### config.mk
export PLATFORM = ihp-sg13g2
export DESIGN_NAME = pipeline_ctrl
export DESIGN_NICKNAME = d
export VERILOG_FILES = /design/src/rtl/pipeline_ctrl_pkg.sv /design/src/rtl/pipeline_ctrl_sat_counter.sv /design/src/rtl/pipeline_ctrl.sv
export SDC_FILE = /design/constraint.sdc
export NUM_CORES = 1
export LEC_CHECK = 0
export ABC_CLOCK_PERIOD_IN_PS = 2020
export CAP_MARGIN = 20
export CORE_MARGIN = 35
export CORE_UTILIZATION = 45
export CTS_CLUSTER_DIAMETER = 120
export DETAILED_ROUTE_END_ITERATION = 16
export DONT_BUFFER_PORTS = 1
export PLACE_DENSITY = 0.69
export SYNTH_ARGS = -nofsm -noshare
export SYNTH_HDL_FRONTEND = slang
export SYNTH_SLANG_ARGS = --single-unit
### constraint.sdc
create_clock -name clk -period 2.02 [get_ports clk]
set_input_delay 0.101 -clock clk [delete_from_list [all_inputs] [get_ports clk]]
set_output_delay 0.101 -clock clk [all_outputs]
set_load 0.02 [all_outputs]
### src/rtl/pipeline_ctrl_pkg.sv
// Shared rv32i word/register types plus PC-mux and fetch-state enums used by
// the pipeline stall/flush controller.
package pipeline_ctrl_pkg;

  typedef logic [31:0] rv32i_word;
  typedef logic [4:0]  rv32i_reg;

  typedef enum logic {
    PC_PLUS4    = 1'b0,
    PC_REDIRECT = 1'b1
  } pcmux_sel_t;

  typedef enum logic {
    F_RUN  = 1'b0,
    F_PEND = 1'b1
  } fetch_state_t;

endpackage

### src/rtl/pipeline_ctrl_sat_counter.sv
// Up-counter that sticks at all-ones; cleared by the active-low synchronous reset.
module sat_counter #(
  parameter int W = 32
) (
  input  logic         clk,
  input  logic         rst,
  input  logic         inc,
  output logic [W-1:0] count
);

  always_ff @(posedge clk) begin
    if (!rst) begin
      count <= '0;
    end else if (inc && (count != '1)) begin
      count <= count + W'(1);
    end
  end

endmodule

### src/rtl/pipeline_ctrl.sv
// Stall/flush controller for the 5-stage rv32i pipeline: load-use, memory wait
// states and EX redirects, including a redirect taken while a fetch is outstanding.
module pipeline_ctrl
  import pipeline_ctrl_pkg::*;
#(
  parameter int CNT_W = 32
) (
  input  logic             clk,
  input  logic             rst,
  input  logic             imem_resp,
  input  logic             dmem_req,
  input  logic             dmem_resp,
  input  rv32i_reg         id_rs1,
  input  rv32i_reg         id_rs2,
  input  logic             id_uses_rs1,
  input  logic             id_uses_rs2,
  input  rv32i_reg         ex_rd,
  input  logic             ex_is_load,
  input  logic             ex_redirect,
  input  rv32i_word        ex_target,
  output logic             load_pc,
  output pcmux_sel_t       pc_sel,
  output rv32i_word        pc_target,
  output logic             load_if_id,
  output logic             load_id_ex,
  output logic             load_ex_mem,
  output logic             load_mem_wb,
  output logic             flush_if_id,
  output logic             flush_id_ex,
  output logic             imem_read,
  output logic [CNT_W-1:0] stall_cnt,
  output logic [CNT_W-1:0] flush_cnt
);

  logic         stall_mem;
  logic         load_use;
  fetch_state_t state_q, state_d;
  rv32i_word    tgt_q, tgt_d;
  logic         stall_inc;
  logic         flush_inc;

  assign stall_mem = dmem_req & ~dmem_resp;
  assign load_use  = ex_is_load & (ex_rd != '0) &
                     ((id_uses_rs1 & (id_rs1 == ex_rd)) |
                      (id_uses_rs2 & (id_rs2 == ex_rd)));

  always_ff @(posedge clk) begin
    if (!rst) begin
      state_q <= F_RUN;
      tgt_q   <= '0;
    end else begin
      state_q <= state_d;
      tgt_q   <= tgt_d;
    end
  end

  always_comb begin
    state_d     = state_q;
    tgt_d       = tgt_q;
    load_pc     = 1'b1;
    pc_sel      = PC_PLUS4;
    pc_target   = '0;
    load_if_id  = 1'b1;
    load_id_ex  = 1'b1;
    load_ex_mem = 1'b1;
    load_mem_wb = 1'b1;
    flush_if_id = 1'b0;
    flush_id_ex = 1'b0;
    imem_read   = 1'b1;
    stall_inc   = 1'b0;
    flush_inc   = 1'b0;

    if (!rst) begin
      load_pc     = 1'b0;
      load_if_id  = 1'b0;
      load_id_ex  = 1'b0;
      load_ex_mem = 1'b0;
      load_mem_wb = 1'b0;
      flush_if_id = 1'b1;
      flush_id_ex = 1'b1;
      imem_read   = 1'b0;
    end else if (state_q == F_PEND) begin
      // IF/ID keeps its bubble; the word fetched from the stale PC is dropped
      load_if_id  = 1'b0;
      flush_id_ex = 1'b1;
      load_id_ex  = ~stall_mem;
      load_ex_mem = ~stall_mem;
      load_mem_wb = ~stall_mem;
      load_pc     = imem_resp;
      stall_inc   = 1'b1;
      if (imem_resp) begin
        pc_sel    = PC_REDIRECT;
        pc_target = tgt_q;
        state_d   = F_RUN;
      end
    end else begin
      stall_inc = stall_mem | load_use | ~imem_resp;
      if (stall_mem) begin
        // EX is frozen, so a redirect there is simply seen again next cycle
        load_pc     = 1'b0;
        load_if_id  = 1'b0;
        load_id_ex  = 1'b0;
        load_ex_mem = 1'b0;
        load_mem_wb = 1'b0;
      end else if (ex_redirect) begin
        flush_if_id = 1'b1;
        flush_id_ex = 1'b1;
        flush_inc   = 1'b1;
        if (imem_resp) begin
          pc_sel    = PC_REDIRECT;
          pc_target = ex_target;
        end else begin
          load_pc = 1'b0;
          tgt_d   = ex_target;
          state_d = F_PEND;
        end
      end else if (load_use) begin
        load_pc     = 1'b0;
        load_if_id  = 1'b0;
        flush_id_ex = 1'b1;
      end else if (!imem_resp) begin
        load_pc     = 1'b0;
        flush_if_id = 1'b1;
      end
    end
  end

  sat_counter #(.W(CNT_W)) u_stall_cnt (
    .clk   (clk),
    .rst   (rst),
    .inc   (stall_inc),
    .count (stall_cnt)
  );

  sat_counter #(.W(CNT_W)) u_flush_cnt (
    .clk   (clk),
    .rst   (rst),
    .inc   (flush_inc),
    .count (flush_cnt)
  );

endmodule
==> results by group, run 1 <==
Min path
  – Worst min-delay path startpoint: imem_resp
  – Hold-critical path depth: 2
  – Classification of the worst-slack hold path: in -> reg
  – Endpoint with the worst hold slack: tgt_q[19]$_SDFFE_PN0P_

Route
  – TritonRoute pass-1 iters: 4
  – Vias per cell: 6.33
  – Routed vias: 5404
  – Final WL: 26.3 mm
  – Sum of Metal4 wire segment lengths after detailed routing: 1.35 mm
  – Count of routing violations after the opening detailed-route iteration: 465
  – Metal3 Routed Length: 11.2 mm
  – Routed length on Metal2: 13.7 mm
  – ANT nets after route: 0
  – Post-DR wirelength/cell: 30.8 um
  – Number of design rule violations left after detail routing: 0

STA
  – Slew of the pin with the lowest slew margin: 658 ps
  – Maximum clock frequency: 569 MHz
  – Endpoints failing setup: 0
  – Minimum clock period: 1760 ps
  – Number of max-fanout violations in the final report: 1
  – Setup TNS Final: 0 ps
  – Setup ws final: 262 ps
  – Minimum hold slack: 13.2 ps
  – Setup Skew: 9.96 ps
  – Total count of hold-check failures in the final report: 0
  – Setup repair after global routing missed its margin: no
  – Worst slew slack as a fraction of its limit: 73.8%
  – Number of slew-limit violations in the final report: 0
  – Period utilisation layout: 87.0%

Logic synthesis
  – Multiplexer share of the synthesized area: 1.05%
  – Top post-synthesis cells by area: sg13g2_dfrbpq_1 46%, sg13g2_nor2_1 5.7%, sg13g2_a21oi_1 5.5%
  – Total of warnings raised by yosys: 1
  – Synth Instances: 674
  – Area fraction in and, or, nand and nor cells after synthesis: 25.5%
  – Synthesized-area fraction occupied by ao, oa, aoi and oai cells: 15.1%
  – Most frequently used flop master after synthesis: sg13g2_dfrbpq_1
  – Post-synthesis register bit count: 97
  – Cell type contributing the most total cell area after synthesis: sg13g2_dfrbpq_1
  – Most repeated cell in the gate-level netlist after synthesis: sg13g2_dfrbpq_1
  – Largest family of logic cells by synthesized area: simple AND/OR/NAND/NOR gates
  – Most frequent cells after synthesis: 97 x sg13g2_dfrbpq_1, 82 x sg13g2_nor2_1, 63 x sg13g2_a21oi_1
  – Synthesized-area fraction occupied by xor and xnor cells: 5.47%
  – Sequential cell area fraction in the yosys report: 45.9%
  – Unique masters post-synth: 35
  – Share of Yosys cell area claimed by the top area cell type: 45.9%
  – Area of the mapped netlist: 10400 um2
  – Syn avg cell area: 15.4 um2

Clock tree
  – Quantity of gates resized following cts: 0
  – Clock root buffer: sg13g2_buf_8
  – Post-CTS clock slew at the launch and capture registers of the worst setup and hold paths: 30 ps
  – Hold_buf cts: 39
  – Setup Buffers After CTS: 0
  – Clock latency at the later pin of the worst-skew pair: 300 ps
  – Number of CTS-inserted buffers: 17
  – Number of levels in the clock H-tree: 4
  – Sinks on the clock net: 97
  – Maximum number of buffers from clock root to sink: 2
  – Clock tree from TritonCTS: built

Die
  – Initial standard-cell utilization of the core: 46.5%
  – I/O pin count: 161
  – Overall die width: 222 um
  – Die span in y: 222 um
  – Num rows: 39
  – Die Outline Area: 49200 um2
  – # Taps: 0
  – Floorplan core area: 22300 um2

Pwr
  – Fraction of power consumed by sequential logic: 56.1%
  – Power Density: 381 nW/um2
  – Overall power: 0.00475 W
  – Lkg Pwr: 670 nW
  – Proportion of power drawn by the clock network: 38.1%
  – Switching power total: 0.000796 W
  – Switching power share of the total: 16.8%
  – Proportion of power drawn by combinational gates: 5.8%
  – VDD IR max: 5690 uV
  – Cell internal pwr: 0.00395 W

Critical path
  – Element type at the critical path start: flip-flop
  – Worst R2R Start: u_stall_cnt.count[2]$_SDFFE_PN0P_
  – Crit path launch: u_stall_cnt.count[2]$_SDFFE_PN0P_
  – R2R depth: 8
  – Endpoint of the lowest-slack register-to-register path: u_stall_cnt.count[6]$_SDFFE_PN0P_
  – Sort of element at the end of the critical path: flip-flop
  – Required time worst endpoint: 2180 ps
  – Reg-to-reg setup timing slack: 260 ps
  – Worst setup path category: reg -> reg
  – Largest fanout on the critical path: 8
  – Worst Path Arrival: 1920 ps

Cells and area
  – Final instance area: 12500 um2
  – ANT cells: 0
  – Fill cell total of the finished layout: 1236
  – Area added between synthesis and finish: 20.3%
  – Share of cells above drive strength 1: 3.04%
  – Final-stage net count: 897
  – Sequential cell area: 4750 um2
  – Multi-input gate area: 4880 um2

Global routing
  – First-pass GRT wire length: 38.3 mm
  – Maximum number of pins on one net before global-route repair: 31
  – Antenna violations before repair: 0
  – Number of global-route vias before repair: 5134
  – GRT Overall Usage: 6.97%
  – Grt ovf: 0

Run status
  – Run status: complete, but fails checks
  – Violations in the final reports: max-fanout violations

Placed design
  – Detailed Place HPWL: 20.3 mm
  – Port Buf Inserts: 0
  – Placement-stage cell area: 11000 um2
  – Pre-CTS setup slack: 278 ps
  – Final weighted congestion of routability-driven global placement: 0.580

Run
  – Maximum capacitance violations: 0
==> flip-flops by register name, indices dropped and copies added, names as in the netlist <==
register and cells:
state_q 1, tgt_q 32, u_stall_cnt.count 32, u_flush_cnt.count 32
==> final cells by class <==
type,count,share of cell area [%]
Multi-Input combinational cell,491,39.1
Tie cell,97,5.65
Inverter,29,1.27
Sequential cell,97,38.1
Clock buffer,17,6.01
Clock inverter,15,0.655
Timing Repair Buffer,108,9.15
==> per-layer routing <==
layer	GRT usage (%)	vias to the layer above	share of wire [%]
Metal3	10.6	223	43
Metal4	0.382	0	5.1
Metal2	17.7	2464	52
Metal1	-	2717	-
Metal5	0	-	0
==> stage by stage <==
step / utilization [%] / cells
3_3_place_gp: 49.1 / 778
2_1_floorplan: - / 770
6_report: 55.9 / 854
4_1_cts: 55.7 / 849
3_5_place_dp: 49.1 / 778
5_1_grt: 55.9 / 854
==> cells by family after synthesis <==
family | Yosys count
flops | 97
mux | 6
buf+inv | 85
compound gates | 159
other cells | 1
simple gates | 287
xor+xnor | 39
==> how the worst max path moves through the flow <==
stage	end	slack [ps]
3_5_place_dp	u_stall_cnt.count[6]$_SDFFE_PN0P_	280
5_1_grt	u_stall_cnt.count[8]$_SDFFE_PN0P_	130
2_1_floorplan	u_stall_cnt.count[25]$_SDFFE_PN0P_	560
6_report	u_stall_cnt.count[6]$_SDFFE_PN0P_	260
4_1_cts	u_stall_cnt.count[6]$_SDFFE_PN0P_	260
3_3_place_gp	u_stall_cnt.count[5]$_SDFFE_PN0P_	380
==> critical path, cell delays in order (launching register included) <==
cell             delay (ps)
sg13g2_dfrbpq_1         300
sg13g2_nand4_1          240
sg13g2_nor4_2           210
sg13g2_buf_1            150
sg13g2_nand4_1          140
sg13g2_nand3b_1         180
sg13g2_buf_1            200
sg13g2_o21ai_1          110
sg13g2_a21oi_1           90
==> layout by cell type, fill, tap and decap left out, types with 2 or more instances in the layout <==
master / count
sg13g2_nand3_1: 31
sg13g2_or3_1: 8
sg13g2_dlygate4sd3_1: 39
sg13g2_nand2_1: 47
sg13g2_xnor2_1: 23
sg13g2_buf_16: 16
sg13g2_and2_1: 18
sg13g2_nand2b_1: 2
sg13g2_nor4_2: 2
sg13g2_nor2_1: 82
sg13g2_a21o_1: 10
sg13g2_mux2_1: 6
sg13g2_nand4_1: 34
sg13g2_o21ai_1: 49
sg13g2_nand3b_1: 3
sg13g2_tiehi: 97
sg13g2_dfrbpq_1: 97
sg13g2_nor4_1: 13
sg13g2_and4_1: 11
sg13g2_nor3_2: 2
sg13g2_nor2b_1: 3
sg13g2_a221oi_1: 3
sg13g2_nor3_1: 21
sg13g2_xor2_1: 16
sg13g2_a22oi_1: 33
sg13g2_and3_1: 7
sg13g2_a21oi_1: 63
sg13g2_buf_1: 68
sg13g2_inv_1: 44
==> power by group through the flow <==
stage	clock network (W)	logic [W]	registers [W]
floorplan	0	0.000173	0.00269
CTS	0.00184	0.000267	0.00266
global route	0.00193	0.000301	0.00267
finish	0.00181	0.000273	0.00267
detailed placement	0	0.000211	0.00269
global placement	0	0.000204	0.00269
No activity file was read; power rests on OpenSTA's default activity.
==> run 2: changes to the inputs <==
HOLD_SLACK_MARGIN = 0.03   (was unset)
PLACE_DENSITY = 0.7   (was 0.69)
SYNTH_HIERARCHICAL = 1   (was unset)
==> run 2 against run 1 <==
The run still ends with max-fanout violations unresolved; routed wire length up 1.6%; sequential power about the same; maximum frequency down 6.4%; sequential cell count unchanged; critical path depth unchanged; clock power about the same; critical path type unchanged; largest power group unchanged.
==> results by group, run 2 <==
Logic synthesis
  – Share of Yosys cell area claimed by the top area cell type: 46.8%
  – Top post-synthesis cells by area: sg13g2_dfrbpq_1 47%, sg13g2_a21oi_1 5.8%, sg13g2_o21ai_1 5.7%
  – Most repeated cell in the gate-level netlist after synthesis: sg13g2_dfrbpq_1
  – Unique masters post-synth: 36
  – Most frequently used flop master after synthesis: sg13g2_dfrbpq_1
  – Area of the mapped netlist: 10200 um2
  – Total of warnings raised by yosys: 5
  – Synth Instances: 657
  – Cell type contributing the most total cell area after synthesis: sg13g2_dfrbpq_1
  – Most frequent cells after synthesis: 97 x sg13g2_dfrbpq_1, 73 x sg13g2_nor2_1, 65 x sg13g2_a21oi_1
  – Syn avg cell area: 15.5 um2
  – Sequential cell area fraction in the yosys report: 46.8%
  – Post-synthesis register bit count: 97

Placed design
  – Inst Count DP: 759
  – Port Buf Inserts: 0
  – Detailed Place HPWL: 19.5 mm
  – Final weighted congestion of routability-driven global placement: 0.551
  – Pre-CTS setup slack: 52.8 ps

Global routing
  – First-pass GRT wire length: 38.8 mm
  – Maximum number of pins on one net before global-route repair: 24
  – Number of global-route vias before repair: 5350
  – Grt ovf: 0
  – Antenna violations before repair: 0
  – GRT Overall Usage: 7.04%

Route
  – Number of design rule violations left after detail routing: 0
  – Final WL: 26.7 mm
  – Metal3 Routed Length: 12.5 mm
  – Post-DR wirelength/cell: 31.2 um
  – TritonRoute pass-1 iters: 5
  – Routed vias: 5457
  – Count of routing violations after the opening detailed-route iteration: 472
  – ANT nets after route: 0
  – Sum of Metal4 wire segment lengths after detailed routing: 666 um
  – Routed length on Metal2: 13.4 mm
  – Vias per cell: 6.39

STA
  – Setup Skew: 4.54 ps
  – Total count of hold-check failures in the final report: 0
  – Slew of the pin with the lowest slew margin: 386 ps
  – Worst slew slack as a fraction of its limit: 84.6%
  – Setup TNS Final: 0 ps
  – Setup repair after global routing missed its margin: no
  – Number of slew-limit violations in the final report: 0
  – Maximum clock frequency: 533 MHz
  – Number of max-fanout violations in the final report: 1
  – Endpoints failing setup: 0
  – Minimum clock period: 1880 ps
  – Setup ws final: 143 ps
  – Period utilisation layout: 92.9%

Run status
  – Violations in the final reports: max-fanout violations
  – Run status: complete, but fails checks

Pwr
  – VDD IR max: 4270 uV
  – Proportion of power drawn by combinational gates: 5.3%
  – Proportion of power drawn by the clock network: 38.5%
  – Power Density: 376 nW/um2
  – Fraction of power consumed by sequential logic: 56.2%
  – Switching power share of the total: 16.5%
  – Overall power: 0.00473 W
  – Cell internal pwr: 0.00395 W
  – Switching power total: 0.000782 W
  – Lkg Pwr: 661 nW

Clock tree
  – Clock tree from TritonCTS: built
  – Sinks on the clock net: 97
  – Number of levels in the clock H-tree: 4
  – Clock latency at the later pin of the worst-skew pair: 300 ps
  – Clock root buffer: sg13g2_buf_8
  – Post-CTS clock slew at the launch and capture registers of the worst setup and hold paths: 30 ps
  – Maximum number of buffers from clock root to sink: 2
  – Number of CTS-inserted buffers: 17

Cells and area
  – Most used cells in the layout excluding fill and tap cells: 97 x sg13g2_dfrbpq_1, 97 x sg13g2_tiehi, 72 x sg13g2_nor2_1
  – Share of cells above drive strength 1: 4.80%
  – Final-stage net count: 897
  – End-of-flow core utilization: 57.0%
  – Final std cells w/o fill: 854
  – Largest regs: tgt_q (32), u_flush_cnt/count (32), u_stall_cnt/count (32)
  – Area added between synthesis and finish: 23.9%
  – ANT cells: 0

Critical path
  – Worst R2R Start: state_q$_SDFF_PN0_
  – Worst setup path category: reg -> reg
  – Required time worst endpoint: 2210 ps
  – Worst Path Arrival: 2060 ps
  – Sort of element at the end of the critical path: flip-flop
  – R2R depth: 8
  – Reg-to-reg setup timing slack: 140 ps
  – Element type at the critical path start: flip-flop
  – Crit path launch: state_q$_SDFF_PN0_
  – Critical path endpoint: tgt_q[10]$_SDFFE_PN0P_
  – Largest fanout on the critical path: 8
  – Endpoint of the lowest-slack register-to-register path: tgt_q[10]$_SDFFE_PN0P_

Die
  – # Taps: 0
  – I/O pin count: 161
  – Die span in y: 220 um
  – Initial standard-cell utilization of the core: 46.0%
  – Floorplan core area: 22100 um2
  – Die Outline Area: 48500 um2
  – Overall die width: 220 um
  – Num rows: 39

Min path
  – Classification of the worst-slack hold path: in -> reg

Run
  – Maximum capacitance violations: 0
run 2: kinds of logic after synthesis:
| family | synth area share (%) |
|---|---|
| DFF | 46.8 |
| AOI/OAI and AO/OA | 15.6 |
| and+or+nand+nor | 27.0 |
| xor gates and xnor gates | 3.72 |
| other | 0.214 |
| muxes | 1.61 |
| buffers and inverters | 5.09 |
run 2: worst min path at each step:
stage / from / end / slack (ps) / depth (start not counted)
floorplan: ex_target[0] / tgt_q[0]$_SDFFE_PN0P_ / 210 / 2
CTS: ex_redirect / u_flush_cnt/count[0]$_SDFFE_PN0P_ / 130 / 4
global placement: imem_resp / state_q$_SDFF_PN0_ / 200 / 1
detailed placement: rst / imem_read / 200 / 0
global route: ex_redirect / u_flush_cnt/count[0]$_SDFFE_PN0P_ / 150 / 4
finish: ex_redirect / u_flush_cnt/count[0]$_SDFFE_PN0P_ / 110 / 4
run 2: stage by stage:
step	cell area, um2	hold WS [ps]
2_1_floorplan	10800	207
3_3_place_gp	10800	202
3_5_place_dp	10800	203
4_1_cts	12500	132
5_1_grt	12600	146
6_report	12600	114
run 2: worst max-delay path, cell delays in order (launching register included):
cell and delay, ps:
sg13g2_dfrbpq_1 200, sg13g2_nand3b_1 200, sg13g2_buf_1 130, sg13g2_buf_1 160, sg13g2_nor2_2 150, sg13g2_nand2_1 90
sg13g2_dlygate4sd3_1 390, sg13g2_a21oi_1 70, sg13g2_dlygate4sd3_1 370
run 2: cell type report:
| type | count | area, um2 |
|---|---|---|
| sequential | 97 | 4750 |
| clock inverter | 15 | 81.6 |
| timing repair buffer | 112 | 1310 |
| multi-input combinational | 496 | 4870 |
| tie | 97 | 704 |
| clock buffer | 17 | 749 |
| inverter | 20 | 111 |
| fill | 1192 | 9500 |
run 2: power by group through the flow:
stage / sequential (W) / clock (W) / combinational (W)
2_1_floorplan: 0.00268 / 0 / 0.000152
3_5_place_dp: 0.00268 / 0 / 0.000165
3_3_place_gp: 0.00268 / 0 / 0.000161
5_1_grt: 0.00266 / 0.00192 / 0.000275
4_1_cts: 0.00266 / 0.00186 / 0.000237
6_report: 0.00266 / 0.00182 / 0.000253
run 2: per-layer routing:
| layer | GRT usage [%] | share of wire (%) | up-vias |
|---|---|---|---|
| Metal2 | 16.7 | 50 | 2585 |
| Metal3 | 11.9 | 47 | 177 |
| Metal5 | 0.0429 | 0.43 | - |
| Metal1 | - | - | 2686 |
| Metal4 | 0.0178 | 2.5 | 9 |
run 2: what timing repair did:
item                                   in CTS  in global routing
endpoints found under the hold margin      58                  0
setup endpoints to repair                   0                 34
gates resized for setup                     0                  6
setup buffers                               0                  2
hold buffers                               53                  0
==> run 3: changes to the inputs <==
ABC_AREA = 1   (was unset)
PLACE_DENSITY = 0.69   (was 0.7)
==> run 3 against run 2 <==
The run ends with max-fanout violations, negative setup slack unresolved; combinational power increased by 98%; critical path type unchanged; routed wire length decreased by 0.24%; non-clock buffer count increased by 69; cell area increased by 14%; sequential cell count unchanged; power increased by 8.2%.
==> results by group, run 3 <==
Die
  – Die Outline Area: 51300 um2
  – # Taps: 0
  – I/O pin count: 161
  – Num rows: 40
  – Floorplan core area: 23600 um2
  – Die span in y: 226 um
  – Overall die width: 226 um
  – Initial standard-cell utilization of the core: 46.7%

Logic synthesis
  – Share of Yosys cell area claimed by the top area cell type: 43.2%
  – Synth Instances: 817
  – Largest family of logic cells by synthesized area: simple AND/OR/NAND/NOR gates
  – Area fraction in and, or, nand and nor cells after synthesis: 30.1%
  – Multiplexer share of the synthesized area: 0%
  – Post-synthesis register bit count: 97
  – Cell type contributing the most total cell area after synthesis: sg13g2_dfrbpq_1
  – Syn avg cell area: 13.5 um2
  – Top post-synthesis cells by area: sg13g2_dfrbpq_1 43%, sg13g2_nor2_1 9.7%, sg13g2_nand2_1 7.3%
  – Synthesized-area fraction occupied by xor and xnor cells: 5.27%
  – Most frequent cells after synthesis: 147 x sg13g2_nor2_1, 110 x sg13g2_nand2_1, 97 x sg13g2_dfrbpq_1
  – Most frequently used flop master after synthesis: sg13g2_dfrbpq_1
  – Unique masters post-synth: 27
  – Most repeated cell in the gate-level netlist after synthesis: sg13g2_nor2_1
  – Area of the mapped netlist: 11000 um2
  – Total of warnings raised by yosys: 5
  – Sequential cell area fraction in the yosys report: 43.2%
  – Synthesized-area fraction occupied by ao, oa, aoi and oai cells: 11.2%

Pwr
  – VDD IR max: 5100 uV
  – Overall power: 0.00512 W
  – Lkg Pwr: 662 nW
  – Power Density: 358 nW/um2

STA
  – Total count of hold-check failures in the final report: 0
  – Setup Skew: 6.35 ps
  – Setup TNS Final: -0.110 ps
  – Worst slew slack as a fraction of its limit: 67.3%
  – Period utilisation layout: 100%
  – Setup ws final: -0.110 ps
  – Slew of the pin with the lowest slew margin: 820 ps
  – Setup repair after global routing missed its margin: yes
  – Endpoints failing setup: 1
  – Maximum clock frequency: 495 MHz
  – Number of max-fanout violations in the final report: 3
  – Minimum clock period: 2020 ps
  – Number of slew-limit violations in the final report: 0

Route
  – Vias per cell: 5.56
  – Final WL: 26.6 mm
  – Number of design rule violations left after detail routing: 0
  – TritonRoute pass-1 iters: 4
  – Routed vias: 5971
  – Count of routing violations after the opening detailed-route iteration: 416
  – Post-DR wirelength/cell: 24.8 um
  – ANT nets after route: 0

Cells and area
  – Final instance area: 14300 um2
  – Final-stage net count: 1117
  – Sequential cell area: 4770 um2
  – Commonest non-fill, non-tap cell in the layout: sg13g2_nor2_1
  – Largest regs: tgt_q (32), u_flush_cnt/count (32), u_stall_cnt/count (32)
  – Share of cells above drive strength 1: 9.87%
  – Final std cells w/o fill: 1074
  – Most used cells in the layout excluding fill and tap cells: 134 x sg13g2_nor2_1, 103 x sg13g2_inv_1, 99 x sg13g2_nand2_1
  – ANT cells: 0
  – Area added between synthesis and finish: 29.7%
  – Fill cell total of the finished layout: 1276
  – Multi-input gate area: 5300 um2
  – End-of-flow core utilization: 60.6%

Critical path
  – Sort of element at the end of the critical path: flip-flop
  – CP max-delay cell: sg13g2_dfrbpq_2
  – Largest stage delay, worst path: 190 ps
  – Largest fanout on the critical path: 3
  – Required time worst endpoint: 2200 ps
  – Ordered list of cells on the worst path: nand2_2, nor3_2, nand4_1, nor3_2, nand4_1, nor3_1, nand4_1, nor3_2, nand3_1, nor2b_1, nand3_1, buf_1, nand2_2, buf_1, nand2b_1, nand2_1, nor2_2
  – Worst Path Arrival: 2200 ps
  – Worst setup path category: reg -> reg
  – Element type at the critical path start: flip-flop

Run status
  – Run status: complete, but fails checks
  – Violations in the final reports: max-fanout violations, negative setup slack

Global routing
  – Grt ovf: 0
  – Maximum number of pins on one net before global-route repair: 87
  – First-pass GRT wire length: 39.3 mm
  – Antenna violations before repair: 0
  – GRT Overall Usage: 6.64%
  – Number of global-route vias before repair: 5659

Clock tree
  – Maximum number of buffers from clock root to sink: 2
  – Number of CTS-inserted buffers: 17
  – Number of levels in the clock H-tree: 4
  – Clock root buffer: sg13g2_buf_8
  – Post-CTS clock slew at the launch and capture registers of the worst setup and hold paths: 30 ps
  – Clock tree from TritonCTS: built
  – Clock latency at the later pin of the worst-skew pair: 300 ps
  – Sinks on the clock net: 97

Placed design
  – Port Buf Inserts: 0
  – Placement-stage cell area: 11900 um2
  – Inst Count DP: 958
  – Detailed Place HPWL: 19.7 mm
  – Final weighted congestion of routability-driven global placement: 0.533

Run
  – Maximum capacitance violations: 0

Min path
  – Classification of the worst-slack hold path: in -> reg
-- run 3: cell types whose count changed in the layout (fill, tap and decap cells not counted), moves of 18 or more --
cell,delta
sg13g2_o21ai_1,-22
sg13g2_nand3_1,+42
sg13g2_nand2_1,+41
sg13g2_and2_1,-23
sg13g2_buf_1,+37
sg13g2_xnor2_1,+18
sg13g2_nor2_1,+62
sg13g2_inv_1,+69
-- run 3: layout make-up --
class	instances	area share, %
clock buffers	17	5.25
tie cells	97	4.93
clock inverters	15	0.572
multi-input cells	574	37.1
inverters	93	3.66
flip-flops and latches	97	33.4
repair buffers	181	15.1
-- run 3: worst paths after layout --
kind                            slack [ps]  cells past startpoint                            endpoint                               from
worst min-delay path                    30                      2                  state_q$_SDFF_PN0_                                rst
worst max-delay path                  -0.1                     17  u_stall_cnt/count[19]$_SDFFE_PN0P_  u_stall_cnt/count[1]$_SDFFE_PN0P_
worst max register to register        -0.1                     17  u_stall_cnt/count[19]$_SDFFE_PN0P_  u_stall_cnt/count[1]$_SDFFE_PN0P_
worst min register to register         370                      2   u_stall_cnt/count[4]$_SDFFE_PN0P_  u_stall_cnt/count[4]$_SDFFE_PN0P_
-- run 3: metal layers --
metal	part of all wire, %	wire length, um	GRT usage (%)
Metal2	54	14400	16.7
Metal5	0.068	18	0
Metal3	43	11300	10.4
Metal4	3.4	898	0.0835
-- run 3: repair_timing --
| action | in CTS | in global routing |
|---|---|---|
| resized for setup | 4 | 69 |
| setup endpoints to repair | 23 | 61 |
| setup buffers | 0 | 16 |
| hold buffers | 66 | 2 |
| pin swaps | 0 | 9 |
| cloned | 0 | 0 |
| hold endpoints to repair | 83 | 39 |
-- run 3: worst max-delay path, delay by kind of cell, from the launching register on --
| kind | cells | cell delay [ps] |
|---|---|---|
| AND/OR/NAND/NOR | 15 | 1490 |
| buffers and inverters | 2 | 230 |
| flip-flops | 1 | 190 |
-- run 3: cells by family after synthesis --
logic type,Yosys count
simple gates,404
buf+inv,143
compound gates,130
flops,97
xor+xnor,40
other cells,3
-- run 3: power by group --
part           switching, W  internal [W]  total, W
Clock              0.000612       0.00121   0.00182
Combinational      0.000284      0.000219  0.000502
Sequential        0.0000686       0.00273   0.00280
-- run 3: metrics by stage --
stage                     worst slack, ps  hold slack, ps
after floorplan                      -160             160
after global placement               33.9             167
after detailed placement            -56.9             167
after CTS                            6.45           -94.8
after global routing                 -200            73.7
final                              -0.110            34.7
